==> src/rtl/reg_file_exp_pkg.sv <==
// rtl/reg_file_exp_pkg.sv - default widths and data-word type for the register file
package reg_file_exp_pkg;

    localparam int DEFAULT_DATA_WIDTH = 8;
    localparam int DEFAULT_ADDR_WIDTH = 4;

    typedef logic [DEFAULT_DATA_WIDTH-1:0] data_t;

endpackage : reg_file_exp_pkg

==> src/rtl/reg_file_exp_wdec.sv <==
// rtl/reg_file_exp_wdec.sv - write address plus strobe decoded to one-hot register enables
module reg_file_exp_wdec
    import reg_file_exp_pkg::*;
#(
    parameter int ADDR_WIDTH = DEFAULT_ADDR_WIDTH
) (
    input  logic [ADDR_WIDTH-1:0]      wa_i,
    input  logic                       we_i,
    output logic [(2**ADDR_WIDTH)-1:0] en_o
);

    always_comb begin
        en_o = '0;
        if (we_i) begin
            en_o[wa_i] = 1'b1;
        end
    end

endmodule : reg_file_exp_wdec

==> src/rtl/reg_file_exp.sv <==
// rtl/reg_file_exp.sv - 2R1W register file, async active-low clear; REG_FILE_EXP_BYPASS_EN adds write-first forwarding
module reg_file_exp
    import reg_file_exp_pkg::*;
#(
    parameter int DATA_WIDTH = DEFAULT_DATA_WIDTH,
    parameter int ADDR_WIDTH = DEFAULT_ADDR_WIDTH
) (
    input  logic [ADDR_WIDTH-1:0] RA1,
    input  logic [ADDR_WIDTH-1:0] RA2,
    input  logic [ADDR_WIDTH-1:0] WA,
    input  logic [DATA_WIDTH-1:0] data_in,
    input  logic                  clk,
    input  logic                  reset,
    input  logic                  write_enable,
    output logic [DATA_WIDTH-1:0] data_out1,
    output logic [DATA_WIDTH-1:0] data_out2
);

    localparam int DEPTH = 2**ADDR_WIDTH;

    logic [DATA_WIDTH-1:0] regs_q [DEPTH];
    logic [DATA_WIDTH-1:0] regs_d [DEPTH];
    logic [DEPTH-1:0]      wr_en;

    reg_file_exp_wdec #(
        .ADDR_WIDTH (ADDR_WIDTH)
    ) u_wdec (
        .wa_i (WA),
        .we_i (write_enable),
        .en_o (wr_en)
    );

    always_comb begin
        for (int i = 0; i < DEPTH; i++) begin
            regs_d[i] = wr_en[i] ? data_in : regs_q[i];
        end
    end

    always_ff @(posedge clk or negedge reset) begin
        if (!reset) begin
            for (int i = 0; i < DEPTH; i++) begin
                regs_q[i] <= '0;
            end
        end else begin
            for (int i = 0; i < DEPTH; i++) begin
                regs_q[i] <= regs_d[i];
            end
        end
    end

`ifdef REG_FILE_EXP_BYPASS_EN
    // Forwarding is gated by reset so both ports still read zero while cleared.
    logic fwd1;
    logic fwd2;

    assign fwd1      = write_enable && reset && (RA1 == WA);
    assign fwd2      = write_enable && reset && (RA2 == WA);
    assign data_out1 = fwd1 ? data_in : regs_q[RA1];
    assign data_out2 = fwd2 ? data_in : regs_q[RA2];
`else
    assign data_out1 = regs_q[RA1];
    assign data_out2 = regs_q[RA2];
`endif

endmodule : reg_file_exp

==> config.mk <==
export PLATFORM = asap7
export DESIGN_NAME = reg_file_exp
export DESIGN_NICKNAME = d
export VERILOG_FILES = /design/src/rtl/reg_file_exp_pkg.sv /design/src/rtl/reg_file_exp_wdec.sv /design/src/rtl/reg_file_exp.sv
export SDC_FILE = /design/constraint.sdc
export NUM_CORES = 1
export LEC_CHECK = 0
export ABC_AREA = 0
export BUFFER_PORTS_ARGS = -buffer_cell BUFx3_ASAP7_75t_R
export CELL_PAD_IN_SITES_DETAIL_PLACEMENT = 0
export CELL_PAD_IN_SITES_GLOBAL_PLACEMENT = 2
export CORE_MARGIN = 1.2
export CORE_UTILIZATION = 47
export CORNER = BC
export CTS_BUF_LIST = BUFx4_ASAP7_75t_R BUFx8_ASAP7_75t_R
export DETAILED_ROUTE_END_ITERATION = 8
export PLACE_DENSITY_LB_ADDON = 0.1
export SLEW_MARGIN = 20
export SYNTH_ARGS = -nofsm -noshare
export SYNTH_HDL_FRONTEND = slang
export SYNTH_HIERARCHICAL = 1
export SYNTH_MINIMUM_KEEP_SIZE = 0
export SYNTH_SLANG_ARGS = --single-unit
==> constraint.sdc <==
# times in ps, capacitances in fF
create_clock -name clk -period 246 [get_ports clk]
set_clock_uncertainty 10 [all_clocks]
set_input_delay 24.6 -clock clk [delete_from_list [all_inputs] [get_ports clk]]
set_output_delay 24.6 -clock clk [all_outputs]
set_load 2 [all_outputs]
# ---- Word-level counts from Yosys, hierarchy flattened
# Cells that the tools add are included.
dict set report totals {
  regBits 128
  input_bits 23
  wordCells 32
}
dict set report classes {
  order_cmp 4
  n_mux 9
  n_bitwise 2
  reduce_logical 1
}
# cell n
set op_table {}
lappend op_table {{$bmux W8 S4} 2}
lappend op_table {{$mux W8} 4}
lappend op_table {{$mux W16} 1}
lappend op_table {{$ge A5 B5 Y1 const B} 2}
lappend op_table {{$not A4 Y5} 2}
lappend op_table {{$lt A4 B5 Y1 const B} 1}
lappend op_table {{$demux W1 S4} 1}
lappend op_table {{$ge A4 B1 Y1 const B} 1}
lappend op_table {{$logic_and A1 B1 Y1} 1}
lappend op_table {{$mux W1} 1}

# ---- Depth between registers and ports, before layout
# Gate-level depths: netlist of run 1.
dict set report logic_depth {
  word_depth 5
  ltp_mapped 7
}

# ---- By module
# The synthesis of run 1 kept the hierarchy.
# module instances cells_each area_per_inst_um2 seq_area_each_um2
set modules_own_cells {}
lappend modules_own_cells {reg_file_exp 1 847 116.013 48.522}
lappend modules_own_cells {reg_file_exp_wdec 1 25 2.683 0.000}

# ---- Worst setup path after synthesis of run 1
# No wires, ideal clock.
dict set report synth_path {
  kind {input port to output port}
  from {in RA1[1]}
  to {out data_out1[5]}
  arrival_time_ps 129.1
  path_slack_ps 82.3
  cell_stages 5
  cell_sequence {BUFx4f -> BUFx2 -> OA211x2 -> OA33x2 -> AND2x4}
}
dict set report synth_between {
  elab_chain_cells 4
}
# item line
set synth_lines {}
lappend synth_lines {{start, declared} reg_file_exp.sv:8} ;# input logic [ADDR_WIDTH-1:0] RA1,
lappend synth_lines {{$not A4 Y5 (not written as such)} reg_file_exp.sv:61} ;# assign data_out1 = regs_q[RA1];
lappend synth_lines {{$bmux W8 S4} reg_file_exp.sv:61}
lappend synth_lines {{$mux W8 (not written as such) (2 in series)} reg_file_exp.sv:61}
lappend synth_lines {{end, declared} reg_file_exp.sv:15} ;# output logic [DATA_WIDTH-1:0] data_out1,
# No other way between the ends. The select of a mux whose other input is x is not followed.

# ---- Final worst setup path of run 1
dict set report layout_path {
  from {reg regs_q[7] (netlist bit)}
  to {out data_out2[7]}
}
dict set report layout_between {
  elab_chain_cells 3
}
# item line
set layout_lines {}
lappend layout_lines {{start, declared} reg_file_exp.sv:21} ;# logic [DATA_WIDTH-1:0] regs_q [DEPTH];
lappend layout_lines {{start signal, assigned by index} reg_file_exp.sv:46} ;# regs_q[i] <= regs_d[i];
lappend layout_lines {{$bmux W8 S4} reg_file_exp.sv:62} ;# assign data_out2 = regs_q[RA2];
lappend layout_lines {{$mux W8 (not written as such) (2 in series)} reg_file_exp.sv:62}
lappend layout_lines {{end, declared} reg_file_exp.sv:16} ;# output logic [DATA_WIDTH-1:0] data_out2
# No other way between the ends. The select of a mux whose other input is x is not followed.

==> Flow_metrics.wiki, run 1 <==
{| class="wikitable"
! Metric !! Value
|-
| Outcome || finished, final reports clean
|-
| Worst setup slack before clock tree synthesis || 30.18 ps
|-
| H-tree depth || 4
|-
| ANT cells || 0
|-
| Number of vias in the routed layout || 8728
|-
| Length of the first detailed-routing pass in iterations || 5
|-
| Endpoint kind of the worst setup timing path || output pin
|-
| CTS clk-pin slew, worst paths || 13 ps
|-
| Arrival time of the worst setup path || 206 ps
|-
| Final worst path period need || 241.0 ps
|-
| Maximum resistive drop on vdd || 0.005769 V
|-
| Number of violations reported at the end of detailed-routing iteration 0 || 413
|-
| Largest registers || regs_q x128
|-
| CTS tree || built
|-
| CTS root buffer || BUFx4_ASAP7_75t_R
|-
| Most flop-heavy register || regs_q
|-
| Ratio of cells with drive above 1 in the final layout || 29.57%
|-
| Unrepaired setup endpoints after global routing || true
|-
| Worst Setup Path Type || flop to output pin
|-
| Total length of routed wires || 2801 microns
|-
| First-pass GRT wire length || 4272 microns
|-
| HPWL Detailed || 1895 microns
|-
| Via count of the first global-routing pass || 7876
|-
| Share of async-settable or async-resettable flops after synthesis || 100.0%
|-
| Area of the die || 334.6 sq um
|-
| Most used standard cell by instance count after synthesis || NAND2x1_ASAP7_75t_R
|-
| Area fraction of the dominant cell type after synthesis || 40.88%
|-
| Final worst path period share || 97.97%
|-
| Number of instances in the synthesized netlist || 872
|-
| Area leader, netlist || DFFASRHQNx1_ASAP7_75t_R
|-
| Slew at the pin closest to its max-slew limit || 148.7 ps
|-
| Die Ht || 18.29 microns
|-
| Finished layout cell area || 130.7 sq um
|-
| Dominant register cell in the synthesized netlist || DFFASRHQNx1_ASAP7_75t_R
|-
| Clk Latency, worst-skew pair || 59 ps
|-
| Top-level port count || 39
|-
| Tightest slew margin relative to the limit || 53.52%
|-
| Sum of internal, switching and leakage power || 2.730 mW
|-
| Largest net degree at the start of global routing || 54
|-
| DR vias/cell || 7.629
|-
| Dominant cells by area after synthesis || DFFASRHQNx1_ASAP7_75t_R, OA211x2_ASAP7_75t_R, NAND2x1_ASAP7_75t_R
|-
| Maximum fanout along the worst path || 3
|-
| Final weighted congestion of routability-driven global placement || 0.5466
|-
| Aggregate global-route resource usage || 9.988%
|-
| Number of warnings issued by yosys || 33
|-
| Total power density per cell area || 20880 nW/um^2
|-
| Worst min-delay path category || input port to async pin
|-
| Routed len/inst || 2.448 microns
|-
| Synth-to-layout area growth || 10.12%
|-
| CTS max path bufs || 2
|-
| Hold violation count in the final report || 0
|-
| Register bit count reported by yosys || 128
|-
| Standard-cell rows || 58
|-
| Die extent in x || 18.29 microns
|-
| Netlist cell types || 22
|-
| Max-capacitance violation count || 0
|-
| Max-slew violations || 0
|-
| Number of sinks driven by the clock tree || 128
|-
| Count of cells resized by post-cts repair || 0
|-
| Top post-synthesis cells by count || NAND2x1_ASAP7_75t_R, AO21x1_ASAP7_75t_R, DFFASRHQNx1_ASAP7_75t_R, NOR2x1_ASAP7_75t_R, OA211x2_ASAP7_75t_R
|-
| Mean cell area of the mapped netlist || 0.1361 sq um
|-
| Post-detailed-route DRC marker count || 0
|-
| Final setup margin || 4.999 ps
|-
| # port buffers || 38
|-
| Data required time of the worst path || 211 ps
|-
| Placement-stage cell area || 125.0 sq um
|-
| Post-synthesis instance area || 118.7 sq um
|-
| Startpoint class of the critical path || flop
|-
| Leakage Power || 65.42 nW
|-
| Number of setup violations in the final report || 0
|-
| Maximum achievable frequency || 4149 MHz
|-
| Number of nets with antenna violations after routing || 0
|-
| Max FFs per register || 128
|-
| Total overflow reported by the global router || 0
|-
| Net count of the finished layout || 1040
|-
| Number of fill cells in the layout || 1340
|-
| Total CTS buffers || 17
|-
| Sequential fraction of the synthesis area || 40.88%
|-
| Initial cell density of the core || 47.91%
|-
| Core footprint || 247.8 sq um
|}
-- report_power, final --
group / switching, mW / internal (mW) / leakage, nW
combinational: 0.383 / 0.492 / 46.9
sequential: 0.207 / 0.956 / 15.0
clock: 0.340 / 0.352 / 3.45
total: 0.930 / 1.80 / 65.4
-- worst max-delay path, cell delays in order, from the launching register on --
cell and delay (ps):
DFFASRHQNx1_ASAP7_75t_R 54, NAND2x1_ASAP7_75t_R 8, OA211x2_ASAP7_75t_R 26, OA33x2_ASAP7_75t_R 30, AND2x4_ASAP7_75t_R 16, BUFx3_ASAP7_75t_R 13
-- metal layers --
metal | wire [microns] | GRT usage [%] | share of wire, %
M6 | 0 | 0 | 0
M5 | 43 | 1.807 | 1.5
M4 | 230 | 2.241 | 8.2
M7 | 0 | 0 | 0
M2 | 1029 | 22.25 | 37
M3 | 1498 | 22.00 | 53
-- cells by family (layout without fill, tap and decap cells) --
group                  count (synthesis)  count (layout)  synth area share, %
AO/OA/AOI/OAI                        288             288                25.94
buffers and inverters                157             186                10.04
flip-flops                           128             128                40.88
other                                  1             128              0.03685
AND/OR/NAND/NOR                      298             298                23.11
-- stage by stage --
stage	TNS [ps]	std cells	hold WS [ps]	util, %
2_1_floorplan	0	999	-2.304	-
3_3_place_gp	0	1092	29.56	50.43
3_5_place_dp	0	1092	30.04	50.43
4_1_cts	0	1142	5.032	52.68
5_1_grt	-0.3723	1144	3.226	52.75
6_report	0	1144	4.901	52.75
-- repair_timing --
item | CTS | global route
hold buffers | 20 | 0
hold endpoints to repair | 169 | 0
setup endpoints to repair | 0 | 2
setup buffers | 0 | 2
-- layout make-up --
type	count	area [sq um]	area share (%)
Sequential cell	128	48.52	37.12
Clock buffer	18	3.076	2.354
Tap cell	116	3.383	2.588
Multi-Input combinational cell	586	58.22	44.54
Clock inverter	12	1.050	0.8031
Tie cell	128	5.599	4.283
Timing Repair Buffer	84	7.640	5.845
Inverter	72	3.222	2.465
-- placed cells by master (no fill, tap or decap) --
cell type	synthesis	layout
INVx1_ASAP7_75t_R	68	68
AND2x4_ASAP7_75t_R	16	16
OA211x2_ASAP7_75t_R	128	128
INVx2_ASAP7_75t_R	3	3
AND3x2_ASAP7_75t_R	1	1
INVx5_ASAP7_75t_R	0	3
NOR2x1_ASAP7_75t_R	128	128
TIEHIx1_ASAP7_75t_R	1	128
INVx4_ASAP7_75t_R	0	6
BUFx8_ASAP7_75t_R	0	17
AO21x1_ASAP7_75t_R	128	128
AND3x1_ASAP7_75t_R	3	3
BUFx4_ASAP7_75t_R	0	1
NAND2x1_ASAP7_75t_R	132	132
BUFx6f_ASAP7_75t_R	7	10
NOR2x2_ASAP7_75t_R	1	1
INVx3_ASAP7_75t_R	1	4
BUFx3_ASAP7_75t_R	0	54
OR2x2_ASAP7_75t_R	4	4
DFFASRHQNx1_ASAP7_75t_R	128	128
AND4x2_ASAP7_75t_R	3	3
AND5x1_ASAP7_75t_R	9	9
OA33x2_ASAP7_75t_R	32	32
AND2x2_ASAP7_75t_R	1	1
BUFx2_ASAP7_75t_R	66	20
-- worst paths after layout --
check	end	slack, ps	startpoint	cells after the start
max	data_out2[7]	5	regs_q[7]	5
min reg2reg	regs_q[63]	43	regs_q[63]	2
max reg2reg	regs_q[47]	132	regs_q[47]	3
max in group asynchronous	regs_q[12]	156	reset	5
min in group clk	regs_q[104]	8	WA[1]	3
min	regs_q[99]	5	reset	5
(Power assumes the default switching activity.)
==> run 2: changes to the inputs <==
SETUP_SLACK_MARGIN = 10.0   (was not set)
==> run 2 against run 1 <==
Net effect: total power increased by 3.3%; sequential power about the same; register-to-register slack got worse by 8 ps; die area unchanged; core utilization increased by 1.4 points; clock power about the same; sequential cell count unchanged; cell count increased by 3.1%; sequential share of layout area decreased by 0.95 points; count of clock-buffer cells in the layout unchanged; combinational power increased by 11%; largest cell class unchanged; largest power group unchanged.
==> Flow_metrics.wiki, run 2 (synthesized netlist as in run 1, its figures left out) <==
{| class="wikitable"
! Metric !! Value
|-
| Synth-to-layout area growth || 13.01%
|-
| Unrepaired setup endpoints after global routing || true
|-
| Routed len/inst || 2.400 microns
|-
| Data required time of the worst path || 211 ps
|-
| H-tree depth || 4
|-
| Final weighted congestion of routability-driven global placement || 0.5466
|-
| Die extent in x || 18.29 microns
|-
| Gr busiest metal || M2
|-
| Top-level port count || 39
|-
| Maximum fanout along the worst path || 3
|-
| Endpoint kind of the worst setup timing path || output pin
|-
| Slew at the pin closest to its max-slew limit || 146.0 ps
|-
| Max-capacitance violation count || 0
|-
| Die Ht || 18.29 microns
|-
| Most flop-heavy register || regs_q
|-
| M4 track demand over resource || 2.298%
|-
| Total power density per cell area || 21020 nW/um^2
|-
| Outcome || finished, final reports clean
|-
| Final worst path period share || 96.74%
|-
| Net count of the finished layout || 1076
|-
| Hold violation count in the final report || 0
|-
| CTS root buffer || BUFx4_ASAP7_75t_R
|-
| Number of violations reported at the end of detailed-routing iteration 0 || 371
|-
| ANT cells || 0
|-
| Arrival time of the worst setup path || 203 ps
|-
| Largest registers || regs_q x128
|-
| Global routing M3 resource utilization || 22.29%
|-
| CTS tree || built
|-
| Via count of the first global-routing pass || 8039
|-
| Aggregate global-route resource usage || 10.08%
|-
| Initial cell density of the core || 47.91%
|-
| Leakage Power || 68.22 nW
|-
| # port buffers || 38
|-
| Length of the first detailed-routing pass in iterations || 4
|-
| Maximum resistive drop on vdd || 0.006157 V
|-
| Final worst path period need || 238.0 ps
|-
| Number of vias in the routed layout || 8831
|-
| Worst Setup Path Type || flop to output pin
|-
| Setup Total Neg Slack || 0 ps
|-
| Final core occ || 54.14%
|-
| Placement-stage cell area || 125.0 sq um
|-
| Number of nets with antenna violations after routing || 0
|-
| Largest net degree at the start of global routing || 54
|-
| Number of sinks driven by the clock tree || 128
|-
| Final hold slack || 5.354 ps
|-
| Number of setup violations in the final report || 0
|-
| M2 Resource Use GR || 22.32%
|-
| Maximum achievable frequency || 4202 MHz
|-
| Finished layout cell area || 134.1 sq um
|-
| Combined area of the multi-input logic cells || 58.22 sq um
|-
| Register area || 48.52 sq um
|-
| Worst Reg-to-Reg Cells || 4
|-
| HPWL Detailed || 1895 microns
|-
| Total overflow reported by the global router || 0
|-
| Core footprint || 247.8 sq um
|-
| Max FFs per register || 128
|-
| Max-slew violations || 0
|-
| First-pass GRT wire length || 4317 microns
|-
| Area of the die || 334.6 sq um
|-
| Total length of routed wires || 2832 microns
|-
| Crit Reg-Reg Endpoint || regs_q[65]
|-
| CTS max path bufs || 2
|-
| Most frequent standard cell in the layout excluding fill and tap cells || NAND2x1_ASAP7_75t_R
|-
| Standard-cell rows || 58
|-
| Worst reg2reg path startpoint || regs_q[65]
|-
| Number of fill cells in the layout || 1361
|-
| Worst reg2reg setup slack || 124 ps
|-
| Ratio of cells with drive above 1 in the final layout || 32.05%
|-
| Worst min-delay path category || input port to async pin
|-
| CTS clk-pin slew, worst paths || 15 ps
|-
| Total CTS buffers || 17
|-
| Post-detailed-route DRC marker count || 0
|-
| Tightest slew margin relative to the limit || 54.39%
|-
| Startpoint class of the critical path || flop
|-
| DR vias/cell || 7.484
|-
| Clk Latency, worst-skew pair || 59 ps
|}
-- run 2: changes by cell type in the layout (fill, tap and decap cells not counted), sizes merged --
| cell | before | now |
|---|---|---|
| BUF | 102 | 138 |
-- run 2: where the power goes --
part	switching [mW]	total, mW	internal, mW
combinational	0.411	0.973	0.562
sequential	0.198	1.15	0.956
clock	0.341	0.694	0.352
-- run 2: worst max path at each step --
stage                     from            to  slack [ps]  cells past startpoint
finish              regs_q[74]  data_out1[2]           8                      5
global route        regs_q[74]  data_out1[2]           1                      5
CTS                  regs_q[6]  data_out2[6]           6                      5
detailed placement      RA2[1]  data_out2[7]          30                      7
global placement        RA2[0]  data_out2[6]          30                      7
floorplan               RA1[1]  data_out1[5]          82                      5
-- run 2: area by class of cell --
| class | instances | share of cell area (%) |
|---|---|---|
| Timing Repair Buffer | 120 | 8.239 |
| Clock inverter | 12 | 0.7826 |
| Clock buffer | 18 | 2.293 |
| Sequential cell | 128 | 36.17 |
| Inverter | 72 | 2.413 |
| Multi-Input combinational cell | 586 | 43.40 |
| Tap cell | 116 | 2.522 |
| Tie cell | 128 | 4.174 |
-- run 2: stage by stage --
stage | power, mW | cells | setup slack (ps)
floorplan | 1.902 | 999 | 82.32
global placement | 2.023 | 1092 | 30.27
detailed placement | 2.033 | 1092 | 30.18
CTS | 2.809 | 1174 | 5.880
global route | 2.909 | 1180 | 1.058
finish | 2.820 | 1180 | 8.028
-- run 2: metal layers --
metal	wire (microns)	vias to the layer above
M1	-	3250
M2	1033	4949
M3	1513	565
M4	239	67
M5	46	0
M6	0	0
M7	0	-
-- run 2: timing repair --
action,in CTS,in global routing
hold endpoints to repair,169,0
gates resized for setup,7,3
hold buffers,20,0
pin swaps,30,14
endpoints found under the setup margin,16,16
setup buffers,32,6
-- run 2: critical path, stage by stage, from the launching register on --
cell,delay [ps]
DFFASRHQNx1_ASAP7_75t_R,51
NAND2x1_ASAP7_75t_R,8
OA211x2_ASAP7_75t_R,26
OA33x2_ASAP7_75t_R,30
AND2x4_ASAP7_75t_R,15
BUFx3_ASAP7_75t_R,13
